### src/rtl/pc_shot_scheduler_pkg.sv
// Shared types for the PC shot scheduler: board cell codes, FSM states,
// and the small combinational helpers used by the scheduler and its LFSR.
package pc_shot_scheduler_pkg;

  localparam int BOARD_N = 5;

  typedef enum logic [1:0] {
    CELL_WATER = 2'b00,
    CELL_SHIP  = 2'b01,
    CELL_MISS  = 2'b10,
    CELL_HIT   = 2'b11
  } cell_t;

  typedef enum logic [2:0] {
    IDLE  = 3'd0,
    PICK  = 3'd1,
    CHECK = 3'd2,
    SCAN  = 3'd3,
    WRITE = 3'd4,
    DONE  = 3'd5
  } pc_shot_state_t;

  // Fibonacci form of x^8+x^6+x^5+x^4+1, shifting toward the MSB
  function automatic logic [7:0] lfsr8_next(input logic [7:0] s);
    return {s[6:0], s[7] ^ s[5] ^ s[4] ^ s[3]};
  endfunction

  function automatic logic is_shootable(input cell_t c);
    return (c == CELL_WATER) || (c == CELL_SHIP);
  endfunction

endpackage

### src/rtl/pc_shot_scheduler_if.sv
// Request/response and board-access signals between FSMgame (master) and
// the PC shot scheduler (slave); the master side also owns tablero_jugador.
interface pc_shot_scheduler_if;

  logic       new_game;
  logic       start;
  logic [2:0] rd_i;
  logic [2:0] rd_j;
  logic [1:0] rd_data;
  logic       wr_en;
  logic [2:0] wr_i;
  logic [2:0] wr_j;
  logic [1:0] wr_data;
  logic       busy;
  logic       shot_done;
  logic       shot_hit;
  logic       no_target;
  logic [4:0] hit_count;

  modport master (
    output new_game, start, rd_data,
    input  rd_i, rd_j, wr_en, wr_i, wr_j, wr_data,
    input  busy, shot_done, shot_hit, no_target, hit_count
  );

  modport slave (
    input  new_game, start, rd_data,
    output rd_i, rd_j, wr_en, wr_i, wr_j, wr_data,
    output busy, shot_done, shot_hit, no_target, hit_count
  );

endinterface

### src/rtl/pc_shot_scheduler_lfsr8.sv
// 8-bit targeting LFSR: advances only when enabled, reseeds synchronously,
// and returns to SEED on the asynchronous reset.
module pc_shot_scheduler_lfsr8 #(
  parameter logic [7:0] SEED = 8'hA5
) (
  input  logic       clk,
  input  logic       rst,
  input  logic       enable,
  input  logic       reseed,
  output logic [7:0] state
);
  import pc_shot_scheduler_pkg::*;

  logic [7:0] state_r;

  // LFSR register; reseed wins over enable
  always_ff @(posedge clk or negedge rst) begin
    if (!rst) begin
      state_r <= SEED;
    end else if (reseed) begin
      state_r <= SEED;
    end else if (enable) begin
      state_r <= lfsr8_next(state_r);
    end else begin
      state_r <= state_r;
    end
  end

  assign state = state_r;

endmodule

### src/rtl/pc_shot_scheduler.sv
// PC attack sequencer: random picks with bounded retries, then a row-major
// scan fallback; writes one HIT/MISS per shot and tracks the PC hit count.
module pc_shot_scheduler #(
  parameter int         BOARD_N   = 5,
  parameter int         MAX_TRIES = 8,
  parameter logic [7:0] LFSR_SEED = 8'hA5
) (
  input  logic               clk,
  input  logic               rst,
  pc_shot_scheduler_if.slave bus
);
  import pc_shot_scheduler_pkg::*;

  localparam int              TW       = $clog2(MAX_TRIES + 1);
  localparam logic [3:0]      N_LIM    = 4'(BOARD_N);
  localparam logic [2:0]      LAST_IDX = 3'(BOARD_N - 1);
  localparam logic [TW-1:0]   LAST_TRY = TW'(MAX_TRIES - 1);

  pc_shot_state_t state_r, state_n;
  logic [TW-1:0]  tries_r, tries_n;
  logic [2:0]     cur_i_r, cur_i_n;
  logic [2:0]     cur_j_r, cur_j_n;
  logic           shot_hit_r, shot_hit_n;
  logic           no_target_r, no_target_n;
  logic [1:0]     wr_data_r, wr_data_n;
  logic [4:0]     hit_count_r, hit_count_n;
  logic           busy_r;
  logic           wr_en_r;
  logic           shot_done_r;

  logic           lfsr_en_s;
  logic [7:0]     lfsr_s;
  logic [1:0]     lfsr_unused_s;
  logic [2:0]     cand_i_s;
  logic [2:0]     cand_j_s;
  logic           cand_oor_s;
  cell_t          cell_s;
  logic           shootable_s;

  pc_shot_scheduler_lfsr8 #(
    .SEED (LFSR_SEED)
  ) u_lfsr (
    .clk    (clk),
    .rst    (rst),
    .enable (lfsr_en_s),
    .reseed (bus.new_game),
    .state  (lfsr_s)
  );

  assign cand_i_s      = lfsr_s[2:0];
  assign cand_j_s      = lfsr_s[5:3];
  assign lfsr_unused_s = lfsr_s[7:6];
  assign cand_oor_s    = ({1'b0, cand_i_s} >= N_LIM) || ({1'b0, cand_j_s} >= N_LIM);
  assign cell_s        = cell_t'(bus.rd_data);
  assign shootable_s   = is_shootable(cell_s);

  // Next-state logic; new_game aborts any shot in flight and clears the tally
  always_comb begin
    state_n     = state_r;
    tries_n     = tries_r;
    cur_i_n     = cur_i_r;
    cur_j_n     = cur_j_r;
    shot_hit_n  = shot_hit_r;
    no_target_n = no_target_r;
    wr_data_n   = wr_data_r;
    hit_count_n = hit_count_r;
    lfsr_en_s   = 1'b0;

    if (bus.new_game) begin
      state_n     = IDLE;
      tries_n     = '0;
      hit_count_n = 5'd0;
    end else begin
      case (state_r)
        IDLE: begin
          if (bus.start) begin
            state_n     = PICK;
            tries_n     = '0;
            shot_hit_n  = 1'b0;
            no_target_n = 1'b0;
          end else begin
            state_n = IDLE;
          end
        end
        PICK: begin
          lfsr_en_s = 1'b1;
          if (!cand_oor_s) begin
            cur_i_n = cand_i_s;
            cur_j_n = cand_j_s;
            state_n = CHECK;
          end else if (tries_r == LAST_TRY) begin
            cur_i_n = 3'd0;
            cur_j_n = 3'd0;
            state_n = SCAN;
          end else begin
            tries_n = tries_r + TW'(1);
          end
        end
        CHECK: begin
          if (shootable_s) begin
            state_n    = WRITE;
            shot_hit_n = (cell_s == CELL_SHIP);
            wr_data_n  = (cell_s == CELL_SHIP) ? CELL_HIT : CELL_MISS;
          end else if (tries_r == LAST_TRY) begin
            cur_i_n = 3'd0;
            cur_j_n = 3'd0;
            state_n = SCAN;
          end else begin
            tries_n = tries_r + TW'(1);
            state_n = PICK;
          end
        end
        SCAN: begin
          if (shootable_s) begin
            state_n    = WRITE;
            shot_hit_n = (cell_s == CELL_SHIP);
            wr_data_n  = (cell_s == CELL_SHIP) ? CELL_HIT : CELL_MISS;
          end else if ((cur_i_r == LAST_IDX) && (cur_j_r == LAST_IDX)) begin
            state_n     = DONE;
            no_target_n = 1'b1;
          end else if (cur_j_r == LAST_IDX) begin
            cur_j_n = 3'd0;
            cur_i_n = cur_i_r + 3'd1;
          end else begin
            cur_j_n = cur_j_r + 3'd1;
          end
        end
        WRITE: begin
          state_n = DONE;
          if (shot_hit_r && (hit_count_r != 5'd31)) begin
            hit_count_n = hit_count_r + 5'd1;
          end else begin
            hit_count_n = hit_count_r;
          end
        end
        DONE: begin
          state_n = IDLE;
        end
        default: begin
          state_n = IDLE;
        end
      endcase
    end
  end

  // State and output registers; strobes are decoded from the next state so they align with it
  always_ff @(posedge clk or negedge rst) begin
    if (!rst) begin
      state_r     <= IDLE;
      tries_r     <= '0;
      cur_i_r     <= 3'd0;
      cur_j_r     <= 3'd0;
      shot_hit_r  <= 1'b0;
      no_target_r <= 1'b0;
      wr_data_r   <= 2'b00;
      hit_count_r <= 5'd0;
      busy_r      <= 1'b0;
      wr_en_r     <= 1'b0;
      shot_done_r <= 1'b0;
    end else begin
      state_r     <= state_n;
      tries_r     <= tries_n;
      cur_i_r     <= cur_i_n;
      cur_j_r     <= cur_j_n;
      shot_hit_r  <= shot_hit_n;
      no_target_r <= no_target_n;
      wr_data_r   <= wr_data_n;
      hit_count_r <= hit_count_n;
      busy_r      <= (state_n == PICK) || (state_n == CHECK) ||
                     (state_n == SCAN) || (state_n == WRITE);
      wr_en_r     <= (state_n == WRITE);
      shot_done_r <= (state_n == DONE);
    end
  end

  assign bus.rd_i      = cur_i_r;
  assign bus.rd_j      = cur_j_r;
  assign bus.wr_en     = wr_en_r;
  assign bus.wr_i      = cur_i_r;
  assign bus.wr_j      = cur_j_r;
  assign bus.wr_data   = wr_data_r;
  assign bus.busy      = busy_r;
  assign bus.shot_done = shot_done_r;
  assign bus.shot_hit  = shot_hit_r;
  assign bus.no_target = no_target_r;
  assign bus.hit_count = hit_count_r;

endmodule

### src/flat_wrapper.sv
// flat-port wrapper written by rule: the top's interface ports become plain ports
module pc_shot_scheduler_flat import pc_shot_scheduler_pkg::*;
#(
  parameter int         BOARD_N   = 5,
  parameter int         MAX_TRIES = 8,
  parameter logic [7:0] LFSR_SEED = 8'hA5
)
  (clk, rst, bus_new_game, bus_start, bus_rd_data, bus_rd_i, bus_rd_j, bus_wr_en, bus_wr_i, bus_wr_j, bus_wr_data, bus_busy, bus_shot_done, bus_shot_hit, bus_no_target, bus_hit_count);
  pc_shot_scheduler_if bus_i ();
  input  logic clk;
  input  logic rst;
  input wire logic [$bits(bus_i.new_game)-1:0] bus_new_game;
  input wire logic [$bits(bus_i.start)-1:0] bus_start;
  input wire logic [$bits(bus_i.rd_data)-1:0] bus_rd_data;
  output wire logic [$bits(bus_i.rd_i)-1:0] bus_rd_i;
  output wire logic [$bits(bus_i.rd_j)-1:0] bus_rd_j;
  output wire logic [$bits(bus_i.wr_en)-1:0] bus_wr_en;
  output wire logic [$bits(bus_i.wr_i)-1:0] bus_wr_i;
  output wire logic [$bits(bus_i.wr_j)-1:0] bus_wr_j;
  output wire logic [$bits(bus_i.wr_data)-1:0] bus_wr_data;
  output wire logic [$bits(bus_i.busy)-1:0] bus_busy;
  output wire logic [$bits(bus_i.shot_done)-1:0] bus_shot_done;
  output wire logic [$bits(bus_i.shot_hit)-1:0] bus_shot_hit;
  output wire logic [$bits(bus_i.no_target)-1:0] bus_no_target;
  output wire logic [$bits(bus_i.hit_count)-1:0] bus_hit_count;
  assign bus_i.new_game = bus_new_game;
  assign bus_i.start = bus_start;
  assign bus_i.rd_data = bus_rd_data;
  assign bus_rd_i = bus_i.rd_i;
  assign bus_rd_j = bus_i.rd_j;
  assign bus_wr_en = bus_i.wr_en;
  assign bus_wr_i = bus_i.wr_i;
  assign bus_wr_j = bus_i.wr_j;
  assign bus_wr_data = bus_i.wr_data;
  assign bus_busy = bus_i.busy;
  assign bus_shot_done = bus_i.shot_done;
  assign bus_shot_hit = bus_i.shot_hit;
  assign bus_no_target = bus_i.no_target;
  assign bus_hit_count = bus_i.hit_count;
  pc_shot_scheduler #(.BOARD_N(BOARD_N), .MAX_TRIES(MAX_TRIES), .LFSR_SEED(LFSR_SEED)) u_core (.clk(clk), .rst(rst), .bus(bus_i));
endmodule
### config.mk
export PLATFORM = asap7
export DESIGN_NAME = pc_shot_scheduler_flat
export DESIGN_NICKNAME = d
export VERILOG_FILES = /design/src/rtl/pc_shot_scheduler_pkg.sv /design/src/rtl/pc_shot_scheduler_if.sv /design/src/rtl/pc_shot_scheduler_lfsr8.sv /design/src/rtl/pc_shot_scheduler.sv /design/src/flat_wrapper.sv
export SDC_FILE = /design/constraint.sdc
export NUM_CORES = 1
export LEC_CHECK = 0
export BUFFER_PORTS_ARGS = -buffer_cell BUFx2_ASAP7_75t_R
export CAP_MARGIN = 0
export CORE_ASPECT_RATIO = 0.5
export CORE_MARGIN = 1.5
export CORE_UTILIZATION = 52
export CORNER = BC
export CTS_CLUSTER_DIAMETER = 20
export CTS_CLUSTER_SIZE = 10
export DETAILED_ROUTE_END_ITERATION = 8
export GPL_ROUTABILITY_DRIVEN = 0
export HOLD_SLACK_MARGIN = 6.0
export PLACE_DENSITY = 0.74
export SYNTH_ARGS = -nofsm -noshare
export SYNTH_HDL_FRONTEND = slang
export SYNTH_SLANG_ARGS = --single-unit
### constraint.sdc
# times in ps, capacitances in fF
create_clock -name clk -period 210 [get_ports clk]
set_clock_uncertainty 5 [all_clocks]
set_input_delay 21 -clock clk [delete_from_list [all_inputs] [get_ports clk]]
set_output_delay 21 -clock clk [all_outputs]
set_load 10 [all_outputs]
=== Word level (Yosys, flattened, before mapping) ===
Cells that the tools add are included.
W data, S select, Z words.

* Add/sub/neg operators: 4
* Multiplexer cells: 43
* Eq/ne operators: 24
* Reduce and logical (&&, ||, !) cells: 24
* Bitwise operators: 4
* $lt $le $gt $ge: 2

{| class="wikitable"
|+ Operator list
! cell !! number
|-
| $mux W3 || 18
|-
| $mux W4 || 5
|-
| $pmux W3 S3 || 2
|-
| $mux W8 || 2
|-
| $eq A3 B3 Y1 const B || 5
|-
| $mux W5 || 3
|-
| $pmux W3 S5 || 1
|-
| $eq A3 B2 Y1 const B || 4
|-
| $pmux W4 S3 || 1
|-
| $reduce_and A5 Y1 || 2
|-
| $reduce_bool A2 Y1 || 5
|-
| $mux W1 || 8
|-
| $ne A2 B2 Y1 const B || 4
|-
| $reduce_and A4 Y1 || 2
|-
| $add A3 B1 Y3 const B || 2
|-
| $eq A3 B1 Y1 const B || 2
|-
| $ge A3 B3 Y1 const B || 2
|-
| $ne A2 B1 Y1 const B || 3
|-
| $ne A3 B3 Y1 const B || 2
|-
| $reduce_and A6 Y1 || 1
|-
| $add A5 B1 Y5 const B || 1
|-
| $logic_or A1 B1 Y1 || 5
|-
| $ne A5 B5 Y1 const B || 1
|-
| $add A4 B1 Y4 const B || 1
|-
| other kinds (15) || 19
|}

* Input bits: 6
* Flip-flop bits (word level): 33
* Logic and storage cells: 113
* Output and inout bits: 24

=== Longest topological paths before layout ===
Gate-level depths: netlist (run 1).

* Word-level depth: 10
* Mapped depth: 9
* Depth with buffers taken out: 6

=== Hierarchy ===
From an unflattened synthesis (run 1), not the netlist that was laid out.

* Cells, all modules: 227
* Area, all modules: 30.822 µm²

{| class="wikitable"
|+ Modules (own cells, without submodules)
! module !! cells an instance !! seq. area each (µm²) !! area an instance (µm²) !! instances
|-
| pc_shot_scheduler || 184 || 9.477 || 24.742 || 1
|-
| pc_shot_scheduler_lfsr8 || 43 || 3.033 || 6.080 || 1
|}

=== Worst setup path before layout (run 1) ===
Ideal clock, no wire load.

* Kind: register to register
* From: register u_core.bus.rd_i[2] (netlist name)
* To: register u_core.shot_hit_r (netlist: u_core.bus.shot_hit)
* Path buffers: 1
* Data required time: 190.0 ps
* Stages on the path, launching flop included: 8
* Arrival time: 197.0 ps
* Setup slack: -7.0 ps
* Period minus slack after synthesis: 217.0 ps
* Setup time: 15.0 ps
* Path through: DFFASRHQNx1 INVx1 AND3x1 AND3x1 OA211x2 BUFx6f NAND3x2 NAND2x1

{| class="wikitable"
|+ RTL lines
! what !! line !! text
|-
| end signal: assignment || pc_shot_scheduler.sv:165 || <nowiki>shot_hit_r <= shot_hit_n;</nowiki>
|-
| end: declaration || pc_shot_scheduler.sv:23 || <nowiki>logic shot_hit_r, shot_hit_n;</nowiki>
|}

=== Worst setup path after layout (run 1) ===
* From: register u_core.state_r[1]
* To: register u_core.shot_hit_r (netlist: u_core.bus.shot_hit)

* Longest elaborated chain between the ends: 4
* Elaborated cells on any way between the ends: 9
* Classes of those cells: eq/ne: 4; mux: 1; reduce/logical: 4

{| class="wikitable"
|+ RTL lines
! what !! line !! text
|-
| start: declaration || pc_shot_scheduler.sv:19 || <nowiki>pc_shot_state_t state_r, state_n;</nowiki>
|-
| start signal: assignment || pc_shot_scheduler.sv:161 || <nowiki>state_r <= state_n;</nowiki>
|-
| $eq A3 B2 Y1 || pc_shot_scheduler.sv:74 || <nowiki>case (state_r)</nowiki>
|-
| $reduce_or A2 Y1 (no line) || -- ||
|-
| $ne A2 B1 Y1 (no line) or $reduce_bool A2 Y1 (tied branches) || -- ||
|-
| $reduce_and A4 Y1 (no line) || -- ||
|}

Several ways; a longest one is shown, not always the timed one.
A chain may end at the register's enable or synchronous reset.

==> flow_summary_export.csv, run 1 <==
group,metric,value,unit
critical_path,rr_worst_depth,7,
global_route,grt_overflow,0,
routing,ant_nets,0,
floorplanning,fp-row-count,19,
routing,num_vias,2200,
synth,yosysWarnings,1,
cts,clockBufferDepth,2,
timing,finalHoldViolations,0,
floorplanning,die_x,13.5,um
critical_path,crit_path_start_kind,"register",
timing,whs,7.68,ps
layout,antenna_cells,0,
critical_path,crit_required,230,ps
layout,final_common_cell,"BUFx2",
critical_path,rr_endpoint,"u_core.bus.shot_hit",
critical_path,critical_path_class,"reg -> reg",
layout,mostFrequentLayoutCells,"43 x BUFx2, 33 x INVx1, 33 x DFFASRHQNx1, 33 x TIEHIx1, 19 x NAND2x1",
cts,htree_levels,2,
cts,cts_num_sinks,33,
power_and_ir_drop,power,0.898,mW
place,pre_cts_ws,8.70,ps
synth,ys_seq_area_frac,0.433,
synth,synth_top_area_share,0.433,
cts,root_buffer,"BUFx2",
min_path,hp-start,"bus_rd_data[1]",
synth,synth_top_area_cell,"DFFASRHQNx1",
timing,max_freq,4930,MHz
cts,clk_latency,38,ps
synth,ys_ff_latch,33,
critical_path,critPathCaptureType,"register",
place,io_buffers,29,
critical_path,critical-path-top-delay-family,"simple AND/OR/NAND/NOR gates",
routing,wirelength,559,um
synth,synth_area_leaders,"DFFASRHQNx1 43%, NAND2x1 5.8%, INVx1 5.1%, OA21x2 4.2%, AO32x1 4.0%",
place,place_inst,310,
floorplanning,die_h,8.27,um
timing,fin_crit,203,ps
layout,fin_cells,328,
synth,synthesis.instances,213,
timing,timing.setup.tns,0,ps
synth,netlist_area,28.9,sq um
critical_path,max_stage_delay,48,ps
floorplanning,start_util,0.535,
layout,drive_gt1_frac,0.376,
timing,setup_ws,7.13,ps
timing,maxSlewViolCount,0,
critical_path,reg2reg_from,"u_core.state_r[1]",
power_and_ir_drop,p_leak,18.3,nW
critical_path,cp_cell_sequence,"BUFx6f > NOR2x1 > AND2x2 > AND3x1 > OA211x2 > NAND3x2 > NAND2x1",
routing,m3_length,275,um
timing,timing.final.crit_share,0.966,
routing,wl_per_cell,1.70,um
layout,multiInputGateArea,13.4,sq um
min_path,min_to,"u_core.bus.wr_data[0]",
flow_run,drv_cap,0,
timing,rsz0062_at_grt,"false",
floorplanning,num_io_pins,30,
critical_path,reg2reg_slack,7,ps
timing,tightest_slew,59.4,ps
routing,wl_m4,51,um
place,post-dp-hpwl,427,um
routing,first_iter_violations,66,
routing,viasPerCell,6.71,
routing,m2_length,210,um
timing,max_slew_margin,0.814,
layout,nets,295,
routing,drc,0,
cts,path_clk_slew,23,ps
global_route,grt_pass1_vias,2011,
layout,seq_area,12.5,sq um
layout,fillers,309,
power_and_ir_drop,ir_worst_vdd,13100,uV
global_route,track_usage,0.0638,
min_path,hold_depth,4,
synth,syn_area_per_cell,0.136,sq um
routing,drtPass1Iterations,3,
global_route,grt_max_degree,16,
layout,area.growth.synth_to_final,20.9,%
critical_path,cp_slowest_cell,"DFFASRHQNx1",
cts,cts_tree,"done",
timing,setup_viol,0,
power_and_ir_drop,p_per_area,25700,nW/um^2
min_path,hp-class,"in -> reg",
run_status,status,"finished clean",
critical_path,cp_num_buf_inv,1,
floorplanning,fp.dieArea,112,sq um
cts,cts_resized,0,
critical_path,arrival,223,ps
synth,ys_types,29,
critical_path,worstPathMaxFanout,11,
cts,numCtsBuffers,5,
global_route,grt_pass1_wl,921,um
floorplanning,core_region_area,54.0,sq um
## cell type report
type                    count  area share
clock inverters             1     0.00209
tie cells                  33      0.0413
repair buffers             53       0.121
clock buffers               7      0.0175
well taps                  38      0.0317
flip-flops and latches     33       0.358
multi-input cells         128       0.383
inverters                  35      0.0455
## sequential cells by signal, summed over array words and instances (netlist names), 2 cells and up
signal and flops:
u_core.bus.rd_j 3, u_core.state_r 3, u_core.bus.rd_i 3, u_core.bus.hit_count 5
u_core.bus.wr_data 2, u_core.tries_r 4, u_core.u_lfsr.state 8
## report_power, final
| group | internal (mW) | switching [mW] |
|---|---|---|
| sequential | 0.230 | 0.0380 |
| clock | 0.0619 | 0.0822 |
| combinational | 0.166 | 0.320 |
| total | 0.458 | 0.440 |
## cells by family after synthesis
group | count (synthesis) | synth area share
xor+xnor | 6 | 0.0333
other cells | 1 | 0.00151
flops | 33 | 0.433
compound gates | 59 | 0.231
simple gates | 63 | 0.199
buf+inv | 51 | 0.102
## Yosys cell counts, drive strengths merged
master	number
OAI22	2
TIEHI	1
OR2	6
BUF	16
AND3	9
AO221	1
NAND3	1
XOR2	1
OR4	2
AND2	12
NOR2	6
AO32	10
OA21	12
AOI21	5
OAI21	7
OR3	7
AO31	1
DFFASRHQN	33
OA22	1
INV	35
XNOR2	5
AO22	1
AO21	12
AND4	1
OA222	1
NAND2	19
OA211	6
## worst reg2reg max path, delay by kind of cell, from the launching register on
| kind | cells | stage delay (ps) |
|---|---|---|
| buffers and inverters | 1 | 20 |
| flip-flops | 1 | 48 |
| AND/OR/NAND/NOR | 5 | 87 |
| AO/OA/AOI/OAI | 1 | 30 |
## how the worst max path moves through the flow
stage | start | end | slack (ps) | cells after the start
2_1_floorplan | u_core.bus.rd_j[2] | u_core.bus.shot_hit | 0.6 | 7
3_3_place_gp | u_core.state_r[0] | u_core.bus.hit_count[2] | 12 | 6
3_5_place_dp | u_core.state_r[0] | u_core.bus.hit_count[2] | 9 | 6
4_1_cts | u_core.state_r[0] | u_core.bus.hit_count[2] | 5 | 6
5_1_grt | u_core.state_r[2] | u_core.bus.wr_data[0] | 2 | 6
6_report | u_core.state_r[1] | u_core.bus.shot_hit | 7 | 7
## through the flow
step,utilization,area (sq um)
after floorplan,-,30.3
after global placement,0.619,33.4
after detailed placement,0.619,33.4
after CTS,0.642,34.7
after global routing,0.647,34.9
final,0.647,34.9
## metal layers
layer | share of wire | track usage | vias to the layer above
M1 | - | - | 822
M2 | 0.38 | 0.140 | 1215
M3 | 0.49 | 0.128 | 134
M4 | 0.091 | 0.0244 | 29
M5 | 0.039 | 0.0185 | 0
M6 | 0 | 0 | 0
M7 | 0 | 0 | -
## what timing repair did
action	CTS	global route
setup buffers	0	2
hold buffers	8	0
endpoints found under the setup margin	0	2
endpoints found under the hold margin	27	0
Note: power is estimated with default switching activity, not from simulation.
==> inputs of run 2 (changes only) <==
--- a/config.mk
+++ b/config.mk
@@ -9,14 +9,14 @@
 export CAP_MARGIN = 0
 export CORE_ASPECT_RATIO = 0.5
 export CORE_MARGIN = 1.5
-export CORE_UTILIZATION = 52
+export CORE_UTILIZATION = 55
 export CORNER = BC
 export CTS_CLUSTER_DIAMETER = 20
 export CTS_CLUSTER_SIZE = 10
 export DETAILED_ROUTE_END_ITERATION = 8
 export GPL_ROUTABILITY_DRIVEN = 0
 export HOLD_SLACK_MARGIN = 6.0
-export PLACE_DENSITY = 0.74
+export PLACE_DENSITY = 0.75
 export SYNTH_ARGS = -nofsm -noshare
 export SYNTH_HDL_FRONTEND = slang
 export SYNTH_SLANG_ARGS = --single-unit
==> constraint.sdc (replaced) <==
# times in ps, capacitances in fF
create_clock -name clk -period 220 [get_ports clk]
set_clock_uncertainty 5 [all_clocks]
set_input_delay 22 -clock clk [delete_from_list [all_inputs] [get_ports clk]]
set_output_delay 22 -clock clk [all_outputs]
set_load 10 [all_outputs]
==> flow_summary_export.csv, run 2 (synthesis gave the netlist of run 1 again) <==
group,metric,value,unit
layout,largest_reg_flops,8,
critical_path,worstPathMaxFanout,7,
cts,htree_levels,2,
timing,setup_viol,0,
layout,fin_cells,315,
cts,cts_setup_buffers,0,
run_status,status,"finished clean",
layout,finalInstanceArea,34.1,sq um
global_route,grt_pass1_vias,1987,
layout,seq_area,12.5,sq um
power_and_ir_drop,switching_share,0.469,
timing,maxSlewViolCount,0,
global_route,grt_max_degree,34,
routing,viasPerCell,6.76,
floorplanning,num_io_pins,30,
floorplanning,die_x,13.3,um
cts,path_clk_slew,22,ps
place,place_inst,302,
routing,wl_per_cell,1.76,um
place,dpl_cell_area,32.8,sq um
layout,drive_gt1_frac,0.348,
min_path,hp-class,"in -> async",
power_and_ir_drop,p_leak,17.5,nW
timing,finalHoldViolations,0,
place,io_buffers,29,
layout,antenna_cells,0,
flow_run,drv_cap,0,
critical_path,critical_path_class,"reg -> reg",
timing,tightest_slew,115,ps
routing,first_iter_violations,74,
timing,max_slew_margin,0.640,
timing,fin_crit,210,ps
timing,whs,6.37,ps
critical_path,reg2reg_from,"u_core.state_r[1]",
global_route,grt_overflow,0,
floorplanning,start_util,0.583,
timing,max_freq,4760,MHz
layout,multiInputGateArea,13.4,sq um
critical_path,arrival,230,ps
place,pre_cts_ws,14.8,ps
floorplanning,die_h,8.13,um
cts,root_buffer,"BUFx2",
cts,clk_latency,37,ps
layout,nets,284,
place,post-dp-hpwl,435,um
layout,final_common_cell,"BUFx2",
floorplanning,fp-row-count,18,
critical_path,crit_required,240,ps
power_and_ir_drop,p_clk_frac,0.201,
global_route,track_usage,0.0657,
layout,area.growth.synth_to_final,18.0,%
power_and_ir_drop,comb_power_share,0.504,
routing,drc,0,
timing,setup_ws,10.1,ps
power_and_ir_drop,ir_worst_vdd,10400,uV
power_and_ir_drop,pwr-share-seq,0.296,
timing,rsz0062_at_grt,"false",
cts,clockBufferDepth,2,
global_route,grt_pass1_wl,935,um
routing,drtPass1Iterations,3,
power_and_ir_drop,p_sw,0.415,mW
critical_path,crit_path_start_kind,"register",
routing,wirelength,555,um
timing,timing.final.crit_share,0.954,
floorplanning,core_region_area,49.6,sq um
power_and_ir_drop,p_per_area,25900,nW/um^2
critical_path,critPathCaptureType,"register",
cts,cts_tree,"done",
cts,numCtsBuffers,5,
critical_path,startpoint,"u_core.state_r[1]",
layout,mostFrequentLayoutCells,"39 x BUFx2, 34 x INVx1, 33 x DFFASRHQNx1, 33 x TIEHIx1, 19 x NAND2x1",
routing,num_vias,2128,
cts,cts_num_sinks,33,
routing,ant_nets,0,
timing,timing.setup.tns,0,ps
floorplanning,fp.dieArea,108,sq um
layout,fillers,297,
power_and_ir_drop,p_int,0.469,mW
[run 2: timing repair]
action / CTS / global route
hold endpoints to repair: 37 / 2
gates resized for setup: 0 / 0
hold buffers: 4 / 1
[run 2: layout make-up]
class / instances / share of cell area
multi-input combinational: 128 / 0.393
sequential: 33 / 0.367
timing repair buffer: 42 / 0.0932
inverter: 35 / 0.0462
tie: 33 / 0.0423
tap: 36 / 0.0308
clock buffer: 8 / 0.0278
[run 2: stage by stage]
stage / utilization / total power [mW]
after floorplan: - / 0.642
after global placement: 0.661 / 0.707
after detailed placement: 0.661 / 0.711
after CTS: 0.686 / 0.888
after global routing: 0.687 / 0.913
final: 0.687 / 0.884
[run 2: power by group through the flow]
stage	Sequential [mW]	Clock, mW	Combinational [mW]
finish	0.262	0.177	0.445
global route	0.264	0.189	0.460
CTS	0.261	0.181	0.447
detailed placement	0.267	0	0.444
global placement	0.266	0	0.441
floorplan	0.260	0	0.382
[run 2: worst paths after layout]
check	to	slack [ps]	cells after the start
worst max-delay path	u_core.bus.rd_i[0]	10	6
worst min-delay path	u_core.u_lfsr.state[1]	6	2
worst max register to register	u_core.bus.rd_i[0]	10	6
worst min register to register	u_core.bus.wr_data[0]	33	1
max in group asynchronous	u_core.u_lfsr.state[7]	153	2
min in group clk	u_core.state_r[0]	10	3
[run 2: layer usage]
layer | track usage | vias to the layer above | wire length [um]
M1 | - | 800 | -
M6 | 0 | 0 | 0
M7 | 0 | - | 0
M4 | 0.0233 | 27 | 53
M5 | 0.0220 | 0 | 23
M2 | 0.146 | 1169 | 209
M3 | 0.130 | 132 | 269
[run 2: critical path, stage by stage, from the launching register on]
cell         delay [ps]
DFFASRHQNx1          65
BUFx3                25
AND3x1               20
NAND2x1              17
AO31x2               26
OR2x2                20
AO32x1               18
